This design was run with a modified .lib file in place of the original IHP SG13G2 PDK's. Gate delays, capacitances and power were changed (see the excerpt below), so these are not the results of the original IHP SG13G2. The PDK's .lef, .gds and wire RC files are unchanged.

`src/rtl/frame_pkg.sv`:
```
// Shared types and constants for the receive-path frame sequencer.
package frame_pkg;

  typedef enum logic [1:0] {
    PRE_B   = 2'd0,
    PRE_M   = 2'd1,
    PRE_W   = 2'd2,
    PRE_INV = 2'd3
  } preamble_t;

  typedef enum logic [1:0] {
    SEARCH  = 2'd0,
    ACQUIRE = 2'd1,
    LOCKED  = 2'd2
  } seq_state_t;

  localparam int FRAMES_PER_BLOCK_DEF = 192;

  localparam logic CH_A = 1'b0;
  localparam logic CH_B = 1'b1;

  // Preamble the line should deliver for the subframe at (frame, channel).
  function automatic preamble_t expected_pre(input logic [7:0] fc, input logic ch);
    if (ch == CH_B) begin
      return PRE_W;
    end else if (fc == 8'd0) begin
      return PRE_B;
    end
    return PRE_M;
  endfunction

endpackage

```
`src/rtl/frame_sequencer_watchdog.sv`:
```
// seq_watchdog: counts enabled cycles since the last clear and pulses expire
// for one cycle when TIMEOUT-1 is reached (TIMEOUT must be at least 2).
module seq_watchdog #(
  parameter int TIMEOUT = 64
) (
  input  logic clk,
  input  logic rst_n,
  input  logic clr_i,
  input  logic en_i,
  output logic expire_o
);

  localparam int CW = $clog2(TIMEOUT);
  localparam logic [CW-1:0] LAST = CW'(TIMEOUT - 1);

  logic [CW-1:0] cnt_q, cnt_d;

  always_comb begin
    expire_o = en_i && !clr_i && (cnt_q == LAST);
    cnt_d    = cnt_q + CW'(1);
    if (clr_i || !en_i || expire_o) begin
      cnt_d = '0;
    end
  end

  always_ff @(posedge clk or negedge rst_n) begin
    if (!rst_n) begin
      cnt_q <= '0;
    end else begin
      cnt_q <= cnt_d;
    end
  end

endmodule

```
`src/rtl/frame_sequencer.sv`:
```
// Preamble sync/sequencing controller for the subframe dismantler.
// Optional kill statistics counter is built when SEQ_STATS_EN is defined.
module frame_sequencer
  import frame_pkg::*;
#(
  parameter int FRAMES_PER_BLOCK = FRAMES_PER_BLOCK_DEF,
  parameter int LOCK_FRAMES      = 4,
  parameter int MISS_LIMIT       = 3,
  parameter int TIMEOUT          = 64
) (
  input  logic        clk,
  input  logic        rst_n,
  input  logic        pre_valid,
  input  logic [1:0]  pre_type,
  input  logic        done,
  output logic [7:0]  frame_counter,
  output logic        in_channel,
  output logic        out_channel,
  output logic        kill,
  output logic        locked,
  output logic        block_start,
  output logic [15:0] sync_err_count
);

  localparam int GW = $clog2(LOCK_FRAMES + 1);
  localparam int EW = $clog2(MISS_LIMIT + 1);
  localparam logic [GW-1:0] GOOD_LOCK = GW'(LOCK_FRAMES);
  localparam logic [EW-1:0] ERR_LIMIT = EW'(MISS_LIMIT);
  localparam logic [7:0]    FC_LAST   = 8'(FRAMES_PER_BLOCK - 1);

  seq_state_t    state_q, state_d;
  logic [7:0]    fc_q, fc_d;
  logic          in_ch_q, in_ch_d;
  logic          out_ch_q, out_ch_d;
  logic          busy_q, busy_d;
  logic [GW-1:0] good_q, good_d, good_inc;
  logic [EW-1:0] err_q, err_d, err_inc;
  logic          kill_q, kill_d;
  logic          bs_q, bs_d;
  logic          locked_q;
  logic          wd_expire;
  preamble_t     pre_type_e;
  preamble_t     exp_pre;
  logic          pre_match;

  assign pre_type_e = preamble_t'(pre_type);
  assign good_inc   = good_q + GW'(1);
  assign err_inc    = err_q + EW'(1);

  seq_watchdog #(
    .TIMEOUT (TIMEOUT)
  ) u_watchdog (
    .clk      (clk),
    .rst_n    (rst_n),
    .clr_i    (pre_valid),
    .en_i     (state_q != SEARCH),
    .expire_o (wd_expire)
  );

  always_comb begin
    state_d  = state_q;
    fc_d     = fc_q;
    in_ch_d  = in_ch_q;
    out_ch_d = out_ch_q;
    busy_d   = busy_q;
    good_d   = good_q;
    err_d    = err_q;
    kill_d   = 1'b0;
    bs_d     = 1'b0;

    // A completed subframe advances position before the same-cycle preamble is judged.
    if ((state_q != SEARCH) && done && busy_q) begin
      out_ch_d = in_ch_q;
      in_ch_d  = ~in_ch_q;
      busy_d   = 1'b0;
      if (in_ch_q == CH_B) begin
        fc_d = (fc_q == FC_LAST) ? 8'd0 : fc_q + 8'd1;
      end
    end

    exp_pre   = expected_pre(fc_d, in_ch_d);
    pre_match = (pre_type_e == exp_pre) && (pre_type_e != PRE_INV) && !busy_d;

    if (pre_valid) begin
      case (state_q)
        SEARCH: begin
          if (pre_type_e == PRE_B) begin
            fc_d    = 8'd0;
            in_ch_d = CH_A;
            busy_d  = 1'b1;
            good_d  = GW'(1);
            state_d = ACQUIRE;
          end
        end
        ACQUIRE: begin
          if (pre_match) begin
            busy_d = 1'b1;
            good_d = good_inc;
            if (good_inc == GOOD_LOCK) begin
              err_d   = '0;
              state_d = LOCKED;
            end
          end else begin
            kill_d  = 1'b1;
            busy_d  = 1'b0;
            state_d = SEARCH;
          end
        end
        LOCKED: begin
          if (pre_match) begin
            err_d  = '0;
            busy_d = 1'b1;
            bs_d   = (pre_type_e == PRE_B);
          end else begin
            kill_d = 1'b1;
            err_d  = err_inc;
            if (err_inc == ERR_LIMIT) begin
              err_d   = '0;
              busy_d  = 1'b0;
              state_d = SEARCH;
            end else begin
              // Realign to whatever the line actually sent.
              case (pre_type_e)
                PRE_B: begin
                  fc_d    = 8'd0;
                  in_ch_d = CH_A;
                  busy_d  = 1'b1;
                end
                PRE_M: begin
                  in_ch_d = CH_A;
                  busy_d  = 1'b1;
                end
                PRE_W: begin
                  in_ch_d = CH_B;
                  busy_d  = 1'b1;
                end
                default: busy_d = 1'b0;
              endcase
            end
          end
        end
        default: state_d = SEARCH;
      endcase
    end else if (wd_expire) begin
      kill_d  = 1'b1;
      busy_d  = 1'b0;
      err_d   = '0;
      state_d = SEARCH;
    end
  end

  always_ff @(posedge clk or negedge rst_n) begin
    if (!rst_n) begin
      state_q  <= SEARCH;
      fc_q     <= 8'd0;
      in_ch_q  <= 1'b0;
      out_ch_q <= 1'b0;
      busy_q   <= 1'b0;
      good_q   <= '0;
      err_q    <= '0;
      kill_q   <= 1'b0;
      bs_q     <= 1'b0;
      locked_q <= 1'b0;
    end else begin
      state_q  <= state_d;
      fc_q     <= fc_d;
      in_ch_q  <= in_ch_d;
      out_ch_q <= out_ch_d;
      busy_q   <= busy_d;
      good_q   <= good_d;
      err_q    <= err_d;
      kill_q   <= kill_d;
      bs_q     <= bs_d;
      locked_q <= (state_d == LOCKED);
    end
  end

`ifdef SEQ_STATS_EN
  logic [15:0] stats_q;

  always_ff @(posedge clk or negedge rst_n) begin
    if (!rst_n) begin
      stats_q <= 16'd0;
    end else if (kill_d && (stats_q != 16'hFFFF)) begin
      stats_q <= stats_q + 16'd1;
    end
  end

  assign sync_err_count = stats_q;
`else
  assign sync_err_count = 16'd0;
`endif

  assign frame_counter = fc_q;
  assign in_channel    = in_ch_q;
  assign out_channel   = out_ch_q;
  assign kill          = kill_q;
  assign locked        = locked_q;
  assign block_start   = bs_q;

endmodule

```
`config.mk`:
```
export PLATFORM = ihp-sg13g2
export DESIGN_NAME = frame_sequencer
export DESIGN_NICKNAME = d
export VERILOG_FILES = /design/src/rtl/frame_pkg.sv /design/src/rtl/frame_sequencer_watchdog.sv /design/src/rtl/frame_sequencer.sv
export SDC_FILE = /design/constraint.sdc
export NUM_CORES = 1
export LEC_CHECK = 0
export BUFFER_PORTS_ARGS = -buffer_cell sg13g2_buf_4
export CAP_MARGIN = 20
export CORE_UTILIZATION = 56
export CTS_CLUSTER_DIAMETER = 60
export DETAILED_ROUTE_END_ITERATION = 7
export LIB_FILES = /design/modified/sg13g2_stdcell_typ_1p20V_25C.lib
export PLACE_DENSITY = 0.9
export SLEW_MARGIN = 20
export SYNTH_ARGS = -nofsm -noshare
export SYNTH_HDL_FRONTEND = slang
export SYNTH_SLANG_ARGS = --single-unit
export TNS_END_PERCENT = 10
```
`constraint.sdc`:
```
create_clock -name clk -period 1.81 [get_ports clk]
set_clock_uncertainty 0.1 [all_clocks]
set_input_delay 0 -clock clk [delete_from_list [all_inputs] [get_ports clk]]
set_output_delay 0 -clock clk [all_outputs]
set_load 0.02 [all_outputs]
```
`ihp-sg13g2_excerpts/config.mk`:
```
# Excerpt of ihp-sg13g2/config.mk
# A value set with ?= is a default, which the design's own settings replace.
export DONT_USE_CELLS += \
sg13g2_lgcp_1 \
sg13g2_sighold \
sg13g2_slgcp_1 \
sg13g2_dfrbp_2
export CORE_MARGIN ?= 17.5
export PLACE_DENSITY ?= 0.65
export MIN_ROUTING_LAYER    ?= Metal2
export MAX_ROUTING_LAYER    ?= Metal5
```
`ihp-sg13g2_excerpts/tech.lef`:
```
# Excerpt of ihp-sg13g2/lef/sg13g2_tech.lef
LAYER Metal2
  TYPE ROUTING ;
  DIRECTION VERTICAL ;
  PITCH 0.48 ;
  WIDTH 0.20 ;
END Metal2
LAYER Metal3
  TYPE ROUTING ;
  DIRECTION HORIZONTAL ;
  PITCH 0.42 ;
  WIDTH 0.20 ;
END Metal3
LAYER Metal4
  TYPE ROUTING ;
  DIRECTION VERTICAL ;
  PITCH 0.48 ;
  WIDTH 0.20 ;
END Metal4
LAYER Metal5
  TYPE ROUTING ;
  DIRECTION HORIZONTAL ;
  PITCH 0.42 ;
  WIDTH 0.20 ;
END Metal5
# Excerpt of ihp-sg13g2/lef/sg13g2_stdcell.lef
SITE CoreSite
  CLASS CORE ;
  SIZE 0.48 BY 3.78 ;
END CoreSite
```
`ihp-sg13g2_excerpts/setRC.tcl`:
```
# Excerpt of ihp-sg13g2/setRC.tcl
# kohm/um and pF/um, for estimates until the routed wires are extracted.
set_layer_rc -layer Metal2 -resistance 2.53519E-03 -capacitance 1.69121E-04
set_layer_rc -layer Metal3 -resistance 1.54329E-03 -capacitance 1.82832E-04
set_layer_rc -layer Metal4 -resistance 6.31424E-04 -capacitance 1.66454E-04
set_layer_rc -layer Metal5 -resistance 6.84051E-04 -capacitance 8.57431E-05
set_wire_rc -signal -resistance 2.07259E-03 -capacitance 1.73072E-04
set_wire_rc -clock -resistance 2.48603E-03 -capacitance 1.44812E-04
```
`ihp-sg13g2_excerpts/modified/cells.lib`:
```
/* modified .lib (not the original values) */
/* An excerpt, not the whole library; the values are the modified ones that the flow read. It holds,
   for a selection of cell families, the type with the most instances after synthesis of run 1. It
   also covers part of the worst setup path after layout of run 1. Delay tables are given for some
   arcs of that path, cut to the rows and columns near its slews and loads. The other tables are
   samples, cut to their first index points. Everything else is left out. */
/* /design/modified/sg13g2_stdcell_typ_1p20V_25C.lib (modified) */
library (sg13g2_stdcell_typ_1p20V_25C) {
  delay_model : table_lookup;
  capacitive_load_unit (1,pf);
  leakage_power_unit : "1pW";
  time_unit : "1ns";
  voltage_unit : "1V";
  nom_voltage : 1.2;
  power_lut_template (POWER_7x7ds1) {
    variable_1 : input_transition_time;
    variable_2 : total_output_net_capacitance;
  }
  lu_table_template (TIMING_DELAY_7x7ds1) {
    variable_1 : input_net_transition;
    variable_2 : total_output_net_capacitance;
  }
  power_lut_template (passive_POWER_7x1ds1) {
    variable_1 : input_transition_time;
  }
  cell (sg13g2_a21oi_1) {
    area : 9.072;
    cell_leakage_power : 69.831;
    pin (Y) {
      direction : "output";
      function : "!((A1*A2)+B1)";
      timing () {
        related_pin : "A1";
        timing_sense : negative_unate;
        timing_type : combinational;
        cell_rise (TIMING_DELAY_7x7ds1) {
          index_1 ("0.0186, 0.0966");
          index_2 ("0.001, 0.0234, 0.039");
          values ( \
            "0.0422192, 0.160833, 0.241862", \
            "0.065383, 0.190046, 0.271457" \
          );
        }
      }
    }
    pin (A1) {
      direction : "input";
      capacitance : 0.00298378;
    }
    pin (A2) {
      direction : "input";
      capacitance : 0.003019;
    }
    pin (B1) {
      direction : "input";
      capacitance : 0.00284951;
    }
  }
  cell (sg13g2_and2_1) {
    area : 9.072;
    cell_leakage_power : 88.0704;
    pin (X) {
      direction : "output";
      function : "(A*B)";
    }
    pin (A) {
      direction : "input";
      capacitance : 0.00330533;
    }
    pin (B) {
      direction : "input";
      capacitance : 0.00329696;
    }
  }
  cell (sg13g2_and4_2) {
    area : 16.3296;
    pin (X) {
      direction : "output";
      function : "(A*B*C*D)";
      timing () {
        related_pin : "A";
        timing_sense : positive_unate;
        timing_type : combinational;
        cell_rise (TIMING_DELAY_7x7ds1) {
          index_1 ("0.0966, 0.174, 0.3294");
          index_2 ("0.001, 0.0468, 0.078");
          values ( \
            "0.209071, 0.328741, 0.385784", \
            "0.243023, 0.363611, 0.420706", \
            "0.296336, 0.420355, 0.477726" \
          );
        }
      }
    }
    pin (A) {
      direction : "input";
      capacitance : 0.00308577;
    }
    pin (B) {
      direction : "input";
      capacitance : 0.00324035;
    }
    pin (C) {
      direction : "input";
      capacitance : 0.00323751;
    }
    pin (D) {
      direction : "input";
      capacitance : 0.00324623;
    }
  }
  cell (sg13g2_buf_1) {
    area : 7.2576;
    cell_leakage_power : 63.9839;
    pin (X) {
      direction : "output";
      function : "A";
      timing () {
        related_pin : "A";
        timing_sense : positive_unate;
        timing_type : combinational;
        cell_fall (TIMING_DELAY_7x7ds1) {
          index_1 ("0.0966, 0.174");
          index_2 ("0.001, 0.0234");
          values ( \
            "0.0666754, 0.110866", \
            "0.0822284, 0.127502" \
          );
        }
      }
    }
    pin (A) {
      direction : "input";
      capacitance : 0.00310084;
    }
  }
  cell (sg13g2_dfrbpq_1) {
    area : 48.9888;
    cell_leakage_power : 301.204;
    pin (Q) {
      direction : "output";
      function : "IQ";
      timing () {
        related_pin : "CLK";
        timing_sense : non_unate;
        timing_type : rising_edge;
        cell_rise (TIMING_DELAY_7x7ds1) {
          index_1 ("0.0186, 0.0966");
          index_2 ("0.0234, 0.039, 0.0648");
          values ( \
            "0.183891, 0.219844, 0.279496", \
            "0.215553, 0.251601, 0.310956" \
          );
        }
      }
    }
    pin (CLK) {
      direction : "input";
      capacitance : 0.00404373;
      internal_power () {
        rise_power (passive_POWER_7x1ds1) {
          index_1 ("0.0186, 0.0966");
          values ( \
            "0.0101631, 0.00980766" \
          );
        }
      }
    }
    pin (D) {
      direction : "input";
      capacitance : 0.00207265;
    }
    pin (RESET_B) {
      direction : "input";
      capacitance : 0.00742652;
    }
    ff (IQ,IQN) {
      clear : "RESET_B'";
      clocked_on : "CLK";
      next_state : "D";
    }
  }
  cell (sg13g2_inv_1) {
    area : 5.4432;
    cell_leakage_power : 37.1719;
    pin (Y) {
      direction : "output";
      function : "!(A)";
      timing () {
        related_pin : "A";
        timing_sense : negative_unate;
        timing_type : combinational;
        cell_rise (TIMING_DELAY_7x7ds1) {
          index_1 ("0.0186, 0.0966, 0.174");
          index_2 ("0.001, 0.0234, 0.039");
          values ( \
            "0.0178913, 0.0738603, 0.111479", \
            "0.0346551, 0.11082, 0.149938", \
            "0.0430296, 0.140096, 0.183776" \
          );
        }
      }
    }
    pin (A) {
      direction : "input";
      capacitance : 0.00432985;
    }
  }
  cell (sg13g2_mux2_2) {
    area : 19.9584;
    cell_leakage_power : 374.243;
    pin (X) {
      direction : "output";
      function : "(!S*A0)+(S*A1)";
      timing () {
        related_pin : "A1";
        timing_sense : positive_unate;
        timing_type : combinational;
        cell_fall (TIMING_DELAY_7x7ds1) {
          index_1 ("0.0966, 0.174");
          index_2 ("0.001, 0.0468");
          values ( \
            "0.187875, 0.298953", \
            "0.222521, 0.336134" \
          );
        }
      }
    }
    pin (A0) {
      direction : "input";
      capacitance : 0.00340966;
    }
    pin (A1) {
      direction : "input";
      capacitance : 0.00353658;
    }
    pin (S) {
      direction : "input";
      capacitance : 0.00620188;
    }
  }
  cell (sg13g2_nand2_1) {
    area : 7.2576;
    cell_leakage_power : 73.121;
    pin (Y) {
      direction : "output";
      function : "!(A*B)";
    }
    pin (A) {
      direction : "input";
      capacitance : 0.00366513;
    }
    pin (B) {
      direction : "input";
      capacitance : 0.00378221;
    }
  }
  cell (sg13g2_nand3_1) {
    area : 9.072;
    pin (Y) {
      direction : "output";
      function : "!(A*B*C)";
      timing () {
        related_pin : "C";
        timing_sense : negative_unate;
        timing_type : combinational;
        cell_fall (TIMING_DELAY_7x7ds1) {
          index_1 ("0.0186, 0.0966, 0.174, 0.3294");
          index_2 ("0.001, 0.0234, 0.039");
          values ( \
            "0.0600087, 0.202139, 0.299715", \
            "0.0870375, 0.234951, 0.333051", \
            "0.104883, 0.262692, 0.362084", \
            "0.129411, 0.3102, 0.415318" \
          );
        }
      }
    }
    pin (A) {
      direction : "input";
      capacitance : 0.00365731;
    }
    pin (B) {
      direction : "input";
      capacitance : 0.00382205;
    }
    pin (C) {
      direction : "input";
      capacitance : 0.00378355;
    }
  }
  cell (sg13g2_nand4_1) {
    area : 10.8864;
    pin (Y) {
      direction : "output";
      function : "!(A*B*C*D)";
      timing () {
        related_pin : "D";
        timing_sense : negative_unate;
        timing_type : combinational;
        cell_fall (TIMING_DELAY_7x7ds1) {
          index_1 ("0.0186, 0.0966");
          index_2 ("0.001, 0.0234");
          values ( \
            "0.0871041, 0.273935", \
            "0.114234, 0.304484" \
          );
        }
      }
    }
    pin (A) {
      direction : "input";
      capacitance : 0.00364621;
    }
    pin (B) {
      direction : "input";
      capacitance : 0.00382313;
    }
    pin (C) {
      direction : "input";
      capacitance : 0.00384692;
    }
    pin (D) {
      direction : "input";
      capacitance : 0.00380916;
    }
  }
  cell (sg13g2_nor2_1) {
    area : 7.2576;
    cell_leakage_power : 67.9973;
    pin (Y) {
      direction : "output";
      function : "!(A+B)";
      timing () {
        related_pin : "A";
        timing_sense : negative_unate;
        timing_type : combinational;
        cell_rise (TIMING_DELAY_7x7ds1) {
          index_1 ("0.0186, 0.0966");
          index_2 ("0.001, 0.0234");
          values ( \
            "0.0339778, 0.140063", \
            "0.0531446, 0.165272" \
          );
        }
      }
      internal_power () {
        related_pin : "B";
        rise_power (POWER_7x7ds1) {
          index_1 ("0.0186, 0.0966, 0.174");
          index_2 ("0.001, 0.0234, 0.039");
          values ( \
            "0.00199674, 0.00237021, 0.00237245", \
            "0.00192217, 0.00214379, 0.00217554", \
            "0.00205991, 0.00212402, 0.00214104" \
          );
        }
      }
    }
    pin (A) {
      direction : "input";
      capacitance : 0.00310149;
    }
    pin (B) {
      direction : "input";
      capacitance : 0.00297744;
    }
  }
  cell (sg13g2_o21ai_1) {
    area : 9.072;
    cell_leakage_power : 78.5168;
    pin (Y) {
      direction : "output";
      function : "!((A1+A2)*B1)";
      timing () {
        related_pin : "A2";
        timing_sense : negative_unate;
        timing_type : combinational;
        cell_rise (TIMING_DELAY_7x7ds1) {
          index_1 ("0.0186, 0.0966, 0.174");
          index_2 ("0.001, 0.0234, 0.039");
          values ( \
            "0.0672564, 0.248819, 0.372296", \
            "0.101082, 0.289791, 0.413673", \
            "0.124823, 0.329814, 0.454201" \
          );
        }
      }
      internal_power () {
        related_pin : "B1";
        rise_power (POWER_7x7ds1) {
          index_1 ("0.0186, 0.0966, 0.174");
          index_2 ("0.001, 0.0234, 0.039");
          values ( \
            "0.00189875, 0.00247455, 0.002466", \
            "0.0017268, 0.00220992, 0.00225361", \
            "0.00189305, 0.00204774, 0.00220062" \
          );
        }
      }
    }
    pin (A1) {
      direction : "input";
      capacitance : 0.00401214;
    }
    pin (A2) {
      direction : "input";
      capacitance : 0.00397531;
    }
    pin (B1) {
      direction : "input";
      capacitance : 0.00381946;
    }
  }
  cell (sg13g2_or2_1) {
    area : 9.072;
    cell_leakage_power : 112.597;
    pin (X) {
      direction : "output";
      function : "(A+B)";
      timing () {
        related_pin : "A";
        timing_sense : positive_unate;
        timing_type : combinational;
        cell_rise (TIMING_DELAY_7x7ds1) {
          index_1 ("0.0186, 0.0966, 0.174");
          index_2 ("0.001, 0.0234, 0.039");
          values ( \
            "0.0428387, 0.0929792, 0.125988", \
            "0.0710831, 0.121621, 0.154671", \
            "0.0892977, 0.140497, 0.173515" \
          );
        }
      }
    }
    pin (A) {
      direction : "input";
      capacitance : 0.00241938;
    }
    pin (B) {
      direction : "input";
      capacitance : 0.00225118;
    }
  }
  cell (sg13g2_tielo) {
    area : 7.2576;
    cell_leakage_power : 46.2784;
    pin (L_LO) {
      direction : "output";
      function : "0";
    }
  }
  cell (sg13g2_xor2_1) {
    area : 14.5152;
    cell_leakage_power : 151.55;
    pin (X) {
      direction : "output";
      function : "(A^B)";
      timing () {
        related_pin : "A";
        timing_sense : non_unate;
        timing_type : combinational;
        cell_rise (TIMING_DELAY_7x7ds1) {
          index_1 ("0.0186, 0.0966");
          index_2 ("0.001, 0.0234");
          values ( \
            "0.0487427, 0.158254", \
            "0.0724919, 0.185727" \
          );
        }
      }
    }
    pin (A) {
      direction : "input";
      capacitance : 0.0074114;
    }
    pin (B) {
      direction : "input";
      capacitance : 0.00662494;
    }
  }
}
```
(results with the modified .lib)
# Cells and area after synthesis of run 1, for the excerpt's cell types
synth_cells_by_type:
  columns: ["cell_type", "count", "total_area_um2"]
  rows:
  - ["dfrbpq_1", 27, 1322.7]
  - ["nor2_1", 22, 159.7]
  - ["o21ai_1", 18, 163.3]
  - ["buf_1", 18, 130.6]
  - ["nand2_1", 14, 101.6]
  - ["and2_1", 9, 81.6]
  - ["inv_1", 8, 43.5]
  - ["xor2_1", 7, 101.6]
  - ["a21oi_1", 7, 63.5]
  - ["nand3_1", 7, 63.5]
  - ["mux2_2", 3, 59.9]
  - ["nand4_1", 3, 32.7]
  - ["or2_1", 2, 18.1]
  - ["and4_2", 1, 16.3]
  - ["tielo", 1, 7.3]
  - ["types not in the excerpt (16)", 52, 595.0]
  - ["total", 199, 2961.0]

# Slew, load and delay along the final worst setup path of run 1
# With extracted wires. A load is pins plus wire; the timer also models wire resistance, so a delay can differ from the table's value at that load.
layout_launch:
  path_type: "reg2reg"
  launch_clk_at_ns: 0.1568
layout_path_arcs:
  columns: ["cell_type", "arc", "edges", "input_wire_delay_ns", "in_slew_ns", "load_cap_pF", "cell_delay_ns", "t_out_ns"]
  rows:
  - ["dfrbpq_1", "CLK to Q", "rise to rise", 0.0000, 0.0430, 0.0378, 0.2269, 0.3837]
  - ["and4_2", "A to X", "rise to rise", 0.0003, 0.1315, 0.0191, 0.2718, 0.6558]
  - ["nand4_1", "D to Y", "rise to fall", 0.0001, 0.0868, 0.0040, 0.1359, 0.7918]
  - ["mux2_2", "A1 to X", "fall to fall", 0.0000, 0.0996, 0.0159, 0.2253, 1.0171]
  - ["mux2_2", "S to X", "fall to fall", 0.0002, 0.0685, 0.0337, 0.2567, 1.2740]
  - ["buf_1", "A to X", "fall to fall", 0.0002, 0.1066, 0.0198, 0.1057, 1.3799]
  - ["o21ai_1", "A2 to Y", "fall to rise", 0.0002, 0.0550, 0.0046, 0.1130, 1.4930]
  - ["nand3_1", "C to Y", "rise to fall", 0.0000, 0.1118, 0.0032, 0.1054, 1.5984]
layout_path_end:
  arrival_time_ns: 1.5984
  required_ns: 1.7725
  path_slack_ns: 0.1741

(results with the modified .lib)
==> results_dict.tcl, run 1 <==
set metrics [dict create \
    grt_overflow 0 \
    ctsLongestPathBuffers 2 \
    hold_path.class "input pin to register" \
    drv_fanout 0 \
    fmax_mhz 611 \
    post-cts-setup-buffer-count 0 \
    synth.cell_area_mm2 0.00296 \
    path_max_fanout 8 \
    fin_crit_sh_pct 90.4 \
    rsz0062_at_grt "no" \
    crit_path_frequent_cell "mux2_2" \
    drtAntennaViolNets 0 \
    vias 1377 \
    fill_cells 250 \
    synthCells 199 \
    place.gp.congestion 0.506 \
    dp_slack_ns 0.171 \
    first_iter_violations 108 \
    leakage_nw 83.1 \
    cp.buffers_inverters 1 \
    diodes 0 \
    synth_top_area_share_pct 44.7 \
    start_util_pct 60.4 \
    grt_pass1_wl_mm 8.44 \
    cts_resized 0 \
    r2r_slack_ns 0.17 \
    cts.sinks 27 \
    nets 239 \
    clk_latency_ns 0.16 \
    required_ns 1.77 \
    area_growth_pct 14.4 \
    report.final.slew_viol_count 0 \
    critical_path_class "register to register" \
    worstSetupEndpointType "register" \
    crit_family "simple AND/OR/NAND/NOR gates" \
    worst_path_largest_cell_delay_ns 0.27 \
    wl_per_cell_um 21.4 \
    grt_pass1_vias 1405 \
    taps 0 \
    relSlewSlack_pct 84.2 \
    core_area_mm2 0.00490 \
    drc 0 \
    setup_slack_ns 0.174 \
    synth_area_leader_cell "dfrbpq_1" \
    critPathSlowestCell "and4_2" \
    root_buffer "buf_4" \
    hpwl_mm 3.80 \
    die_x_um 108 \
    antenna_found_initial 0 \
    cts_max_level 2 \
    pwr_density_cell_mw_per_mm2 467 \
    netlist-cell-type-count 31 \
    yosys-top-cells-area "dfrbpq_1, o21ai_1, nor2_1" \
    finalWirelength_mm 4.98 \
    maxCapViolations 0 \
    io_buffers 18 \
    tightest_slew_ns 0.396 \
    row_count 18 \
    irDropWorstVdd_mv 3.89 \
    grt_max_degree 9 \
    firstDrtPassIters 4 \
    numCtsBuffers 5 \
    vias_per_cell 5.94 \
    syn-mean-instance-area_um2 14.9 \
    tritoncts "done" \
    grt.total_usage_pct 6.62 \
    io_pins 35 \
    finalSetupTns_ns 0 \
    arrival_ns 1.60 \
    clk_pin_slew_ns 0.05 \
    power_mw 1.58 \
    fin_cells 232 \
    setup_viol 0 \
    yosys_warnings 1 \
    outcome "completed" \
    dieArea_mm2 0.0116 \
    seqCellArea_mm2 0.00132 \
    synth-seq-cells 27 \
    start_kind "register" \
    multiInputGateArea_mm2 0.00143 \
    synthFlopType "dfrbpq_1" \
    hold_ws_ns 0.0171 \
    drive_above_1_share_pct 12.5 \
    dp.cells 222 \
    crit_chain "and4_2 > nand4_1 > mux2_2 > mux2_2 > buf_1 > o21ai_1 > nand3_1" \
    die-height_um 108 \
    hold_violations 0 \
    ys_seq_area_share_pct 44.7 \
    period_needed_ns 1.64 \
]
logic make-up after synthesis:
kind of cell           count (synthesis)  synth area share [%]
multiplexers                           5                  3.25
flip-flops                            27                  44.7
buffers and inverters                 28                  6.86
other                                  1                 0.245
XOR/XNOR                              12                  5.88
AND/OR/NAND/NOR                       94                  28.4
AO/OA/AOI/OAI                         32                  10.7
cell type report:
class	instances	share of cell area (%)
multi-input combinational	143	42.2
sequential	27	39.0
timing repair buffer	32	11.8
tie	16	3.43
clock buffer	5	2.14
inverter	8	1.29
clock inverter	1	0.161
tightest hold or removal path, cell delays in order:
cell    delay, ns
buf_4        0.06
nor2_1       0.06
inv_1        0.07
nor4_1       0.05
sequential cells by signal (all words and copies together), names as in the netlist:
register,flops
u_watchdog.cnt_q,6
kill,1
locked,1
out_channel,1
state_q,2
err_q,2
good_q,3
frame_counter,8
busy_q,1
block_start,1
in_channel,1
per-stage QoR:
stage                     util [%]  instance area [um2]
final                         69.1                 3390
after CTS                     69.1                 3390
after global routing          69.1                 3390
after global placement        66.2                 3240
after detailed placement      66.2                 3240
after floorplan                  -                 3070
cells in the final DEF, fill, tap and decap left out, types with 2 or more instances in the layout:
cell type,Yosys,routed
dlygate4sd3_1,0,4
nor2_1,22,22
mux2_1,2,2
dfrbpq_1,27,27
nand4_1,3,3
nor2b_1,6,6
nand2b_1,10,10
a21oi_1,7,7
a221oi_1,3,3
o21ai_1,18,18
and2_1,9,9
xor2_1,7,7
nand3b_1,2,2
a21o_1,2,2
buf_1,18,10
nand2_1,14,14
nor4_1,3,3
tielo,1,16
nor3_1,10,10
nand3_1,7,7
a22oi_1,2,2
mux2_2,3,3
buf_4,2,23
or2_1,2,2
xnor2_1,5,5
inv_1,8,9
power by group:
| part | total [mW] | switching (mW) | internal [mW] |
|---|---|---|---|
| clock network | 0.316 | 0.158 | 0.158 |
| logic | 0.360 | 0.182 | 0.178 |
| registers | 0.905 | 0.0643 | 0.841 |
layer usage:
layer / GRT usage, % / wire length [um]
Metal5: 0 / 9
Metal4: 0 / 90
Metal3: 10.3 / 2200
Metal2: 16.9 / 2670
what timing repair did:
item,4_1_cts,5_1_grt
hold endpoints to repair,7,0
endpoints found under the setup margin,0,0
hold buffers,4,0
synth_stat cells, drive strengths merged, types with 3 or more instances:
cell type and instances:
nor2 22, a21oi 7, o21ai 18, nor3 11, nand4 3, buf 20
xor2 7, mux2 5, nand2b 10, nor4 3, xnor2 5, nand2 14
and2 9, inv 8, a221oi 3, nand3 7, nor2b 6, dfrbpq 27
final timing paths:
kind,from,endpoint,depth (start not counted)
max reg2reg,frame_counter[0],err_q[1],7
min,pre_type[0],block_start,4
min reg2reg,u_watchdog.cnt_q[0],u_watchdog.cnt_q[0],1
max in group asynchronous,rst_n,out_channel,3
max,frame_counter[0],err_q[1],7
min in group asynchronous,rst_n,frame_counter[2],2
(Power assumes the default switching activity.)
==> run 2: changes to the inputs <==
SETUP_SLACK_MARGIN = 0.4   (was unset)
(results with the modified .lib)
==> run 2 against run 1 <==
Total power rose by 3.0%. Maximum frequency rose by 12%. Wire length increased by 11%. Sequential share of layout area down 0.40 points. Die area stayed put. Global-route usage grew 0.58 points. Via count up 7.6%. Worst hold slack improved by 0.0088 ns. First-iteration DRC count increased by 57%. Critical endpoint is now locked. Highest routed layer is now Metal4.
==> results_dict.tcl, run 2 (synthesis results as in run 1) <==
set metrics [dict create \
    cts_max_level 2 \
    required_ns 1.76 \
    path_max_fanout 8 \
    multiInputGateArea_mm2 0.00143 \
    setup_slack_ns 0.356 \
    setup_viol 0 \
    area_growth_pct 16.5 \
    final_common_cell "buf_4" \
    seqCellArea_mm2 0.00133 \
    io_pins 35 \
    regToRegStartpoint "frame_counter[3]" \
    fin_crit_sh_pct 80.4 \
    drv_fanout 0 \
    crit_start "frame_counter[3]" \
    grt_max_degree 9 \
    dp_slack_ns 0.223 \
    critical_path_class "register to register" \
    grt_util_metal4_pct 0.593 \
    finalWirelength_mm 5.53 \
    grt_pass1_wl_mm 9.00 \
    vias_per_cell 6.20 \
    tightest_slew_ns 0.389 \
    drive_above_1_share_pct 15.9 \
    wl_per_cell_um 23.2 \
    period_needed_ns 1.45 \
    grt.total_usage_pct 7.20 \
    placed_cell_area_mm2 0.00326 \
    metal2_usage_pct 19.5 \
    hold_violations 0 \
    io_buffers 18 \
    die-height_um 108 \
    finalSetupTns_ns 0 \
    drc 0 \
    report.final.slew_viol_count 0 \
    fin_cells 239 \
    core_area_mm2 0.00490 \
    ctsLongestPathBuffers 2 \
    pwr_density_cell_mw_per_mm2 472 \
    numCtsBuffers 5 \
    dieArea_mm2 0.0116 \
    fmax_mhz 688 \
    crit_path_end "locked" \
    fill_cells 235 \
    row_count 18 \
    hpwl_mm 4.06 \
    grt_pass1_vias 1472 \
    grt-busiest-layer "Metal2" \
    antenna_found_initial 0 \
    clk_latency_ns 0.16 \
    first_iter_violations 170 \
    tritoncts "done" \
    largest_reg_flops 8 \
    irDropWorstVdd_mv 2.53 \
    relSlewSlack_pct 84.5 \
    r2r_slack_ns 0.36 \
    taps 0 \
    die_x_um 108 \
    hold_path.class "input pin to register" \
    root_buffer "buf_4" \
    final_cell_mix "buf_4, nor2_1, dfrbpq_1" \
    design_area_mm2 0.00345 \
    nets 244 \
    cts.sinks 27 \
    firstDrtPassIters 4 \
    start_kind "register" \
    place.gp.congestion 0.508 \
    dp.cells 222 \
    leakage_nw 82.3 \
    worstReg2RegEnd "locked" \
    outcome "completed" \
    diodes 0 \
    grt_overflow 0 \
    start_util_pct 60.4 \
    clk_pin_slew_ns 0.05 \
    vias 1482 \
    rsz0062_at_grt "yes" \
    rr_worst_depth 7 \
    metal3_usage_pct 9.98 \
    maxCapViolations 0 \
    worstSetupEndpointType "register" \
    drtAntennaViolNets 0 \
    arrival_ns 1.41 \
]
[run 2: changes by cell type in the layout (fill, tap and decap cells not counted), sizes merged]
cell	delta
buf	+8
dlygate4sd3	-1
[run 2: layer usage]
metal | wire length (um) | share of wire (%)
Metal2 | 2810 | 51
Metal3 | 2330 | 42
Metal4 | 385 | 7.0
Metal5 | 0 | 0
[run 2: what timing repair did]
action | CTS | global route
resized for setup | 2 | 1
hold endpoints to repair | 8 | 0
pin swaps | 1 | 1
setup buffers | 6 | 0
hold buffers | 3 | 0
setup endpoints to repair | 11 | 11
[run 2: power by group]
group          switching, mW  internal (mW)
combinational          0.196          0.190
clock                  0.162          0.177
sequential            0.0584          0.844
total                  0.417           1.21
[run 2: worst min-delay path by stage]
stage	start	to	slack, ns	cells past startpoint
CTS	done	busy_q	0.01	4
finish	done	busy_q	0.03	4
global placement	rst_n	frame_counter[6]	0.08	1
detailed placement	rst_n	frame_counter[7]	0.08	1
global route	done	busy_q	0.01	4
floorplan	pre_valid	kill	-0.04	1
[run 2: cell type report]
class                           count  area share (%)
Tie cell                           16            3.36
Inverter                            8            1.26
Clock inverter                      1           0.158
Sequential cell                    27            38.6
Multi-Input combinational cell    143            41.4
Clock buffer                        7            2.52
Timing Repair Buffer               37            12.7
[run 2: critical path, stage by stage (launching register included)]
cell and delay [ns]:
dfrbpq_2 0.16, and4_2 0.23, nand4_1 0.10, mux2_2 0.22, mux2_2 0.21, buf_4 0.08, or3_2 0.14, a221oi_1 0.11
[run 2: through the flow]
stage	hold slack, ns	utilization [%]	power [mW]
after floorplan	-0.0360	-	1.17
after global placement	0.0815	66.4	1.26
after detailed placement	0.0820	66.4	1.27
after CTS	0.0129	70.4	1.63
after global routing	0.0115	70.4	1.70
final	0.0260	70.4	1.63
==> run 3: changes to the inputs <==
ABC_AREA = 1   (was unset)
CORE_ASPECT_RATIO = 0.7   (was unset)
CORE_UTILIZATION = 50   (was 56)
PLACE_DENSITY = 0.85   (was 0.9)
clock period = 1.3 ns   (was 1.81 ns; I/O delays follow)
(results with the modified .lib)
==> run 3 against run 2 <==
The run now ends with negative setup slack unresolved. Via count is 8.2% higher. Wire length is 9.1% higher. Register-to-register slack worse by 0.62 ns. Total power is 31% higher. Final cell count is 28% higher. Combinational power is 16% higher. Synthesized cell count is 16% higher. Count of clock-buffer cells in the layout stayed put. Worst hold slack worse by 0.016 ns. Core utilization is 0.21 points lower. Sequential power is 33% higher. Final area is 12% higher.
==> results_dict.tcl, run 3 <==
set metrics [dict create \
    outcome "finished with violations" \
    violations "negative setup slack" \
    grt_max_degree 9 \
    yosys_warnings 1 \
    hold_path.class "input pin to register" \
    cts.sinks 27 \
    ctsLongestPathBuffers 2 \
    fin_crit_sh_pct 120 \
    irDropWorstVdd_mv 3.75 \
    grt_pass1_vias 1700 \
    io_pins 35 \
    cp.buffers_inverters 3 \
    rsz0062_at_grt "yes" \
    synth_area_leader_cell "dfrbpq_1" \
    synth-seq-cells 27 \
    synth.cell_area_mm2 0.00293 \
    root_buffer "buf_4" \
    setup_slack_ns -0.265 \
    required_ns 1.26 \
    pwr_density_cell_mw_per_mm2 552 \
    leakage_nw 95.1 \
    hpwl_mm 4.33 \
    die_x_um 126 \
    vias_per_cell 5.22 \
    hold_ws_ns 0.0102 \
    clk_pin_slew_ns 0.05 \
    worst_path_largest_cell_delay_ns 0.16 \
    critPathSlowestCell "dfrbpq_1" \
    cts_max_level 2 \
    setup_viol 11 \
    place.gp.congestion 0.510 \
    synthFlopType "dfrbpq_1" \
    finalWirelength_mm 6.04 \
    row_count 16 \
    final_cell_mix "nor2_1, buf_1, inv_1" \
    start_util_pct 53.1 \
    arrival_ns 1.53 \
    diodes 0 \
    first_iter_violations 110 \
    firstDrtPassIters 4 \
    die-height_um 99.0 \
    clk_latency_ns 0.16 \
    fin_util_pct 70.2 \
    fmax_mhz 639 \
    core_area_mm2 0.00552 \
    dieArea_mm2 0.0125 \
    hold_violations 0 \
    taps 0 \
    numCtsBuffers 5 \
    synthCells 231 \
    maxCapViolations 0 \
    grt_pass1_wl_mm 9.83 \
    finalSetupTns_ns -2.53 \
    netlist_top_cells_count "nor2_1, inv_1, dfrbpq_1, nor3_1" \
    crit_family "simple AND/OR/NAND/NOR gates" \
    area_growth_pct 32.3 \
    report.final.slew_viol_count 0 \
    nets 312 \
    crit_path_frequent_cell "nor2b_2" \
    synth_top_area_share_pct 45.2 \
    grt.total_usage_pct 6.93 \
    period_needed_ns 1.56 \
    worstSetupEndpointType "register" \
    yosys-top-cells-area "dfrbpq_1, nor2_1, inv_1" \
    ys_seq_area_share_pct 45.2 \
    antenna_found_initial 0 \
    tritoncts "done" \
    largest_reg_flops 8 \
    path_max_fanout 7 \
    post-synth-top-count-cell "nor2_1" \
    drive_above_1_share_pct 27.7 \
    vias 1603 \
    drtAntennaViolNets 0 \
    wl_per_cell_um 19.7 \
    io_buffers 18 \
    relSlewSlack_pct 89.5 \
    drc 0 \
    start_kind "register" \
    drv_fanout 0 \
    syn-mean-instance-area_um2 12.7 \
    netlist-cell-type-count 21 \
    grt_overflow 0 \
    critical_path_class "register to register" \
    crit_chain "nand3_1 > buf_1 > nor2_2 > nand2_2 > inv_2 > nor2_2 > nor2_2 > inv_1 > nor2_1 > nor2b_2 > nor2b_2 > nor2b_2 > nor2_1 > nor2b_2 > nor2_2 > nor2b_2 > nor2_1 > a21oi_1" \
    tightest_slew_ns 0.262 \
]
==> run 3: worst reg2reg max path, delay by kind of cell, from the launching register on <==
kind / cells / stage delay, ns
AO/OA/AOI/OAI: 1 / 0.06
AND/OR/NAND/NOR: 14 / 0.95
flip-flops: 1 / 0.16
buffers and inverters: 3 / 0.19
==> run 3: timing repair <==
| action | in CTS | in global routing |
|---|---|---|
| resized for setup | 21 | 26 |
| setup buffers | 5 | 2 |
| hold buffers | 4 | 0 |
| setup endpoints to repair | 24 | 24 |
| endpoints found under the hold margin | 6 | 0 |
| pin swaps | 5 | 20 |
==> run 3: cell families after synthesis <==
family          share of synthesized area, %
flops                                   45.2
buf+inv                                 12.3
other cells                            0.248
xor+xnor                                1.49
simple gates                            34.1
compound gates                          6.69
==> run 3: power by group <==
part	total, mW	internal [mW]	switching (mW)
Combinational	0.447	0.187	0.260
Clock	0.491	0.248	0.243
Sequential	1.20	1.15	0.0484
==> run 3: path summary, 6_finish.rpt <==
path | cells after the start | from | slack [ns] | end
max | 18 | frame_counter[3] | -0.26 | good_q[1]
max reg2reg | 18 | frame_counter[3] | -0.26 | good_q[1]
max in group asynchronous | 3 | rst_n | 0.60 | err_q[1]
min reg2reg | 1 | u_watchdog.cnt_q[0] | 0.12 | u_watchdog.cnt_q[0]
min | 5 | pre_type[1] | 0.01 | in_channel
min in group asynchronous | 2 | rst_n | 0.20 | in_channel
==> run 3: per-stage QoR <==
| stage | area, um2 | total power, mW | instances | worst slack (ns) |
|---|---|---|---|---|
| 6_report | 3870 | 2.14 | 307 | -0.265 |
| 2_1_floorplan | 3040 | 1.48 | 246 | -0.181 |
| 3_5_place_dp | 3480 | 1.60 | 288 | -0.227 |
| 5_1_grt | 3870 | 2.24 | 307 | -0.397 |
| 3_3_place_gp | 3480 | 1.59 | 288 | -0.172 |
| 4_1_cts | 3770 | 2.12 | 305 | -0.191 |
==> run 3: layout make-up <==
class	instances	area, um2
tie cells	16	116
flip-flops and latches	27	1330
inverters	44	254
clock buffers	7	87.1
clock inverters	1	5.44
fillers	259	1640
repair buffers	69	680
multi-input cells	143	1400
==> run 3: routing by layer <==
metal | GRT usage (%) | vias to the layer above | wire, um
Metal2 | 16.9 | 703 | 3110
Metal3 | 11.5 | 44 | 2720
Metal4 | 0.157 | 0 | 208
Metal1 | - | 856 | -
Metal5 | 0 | - | 0
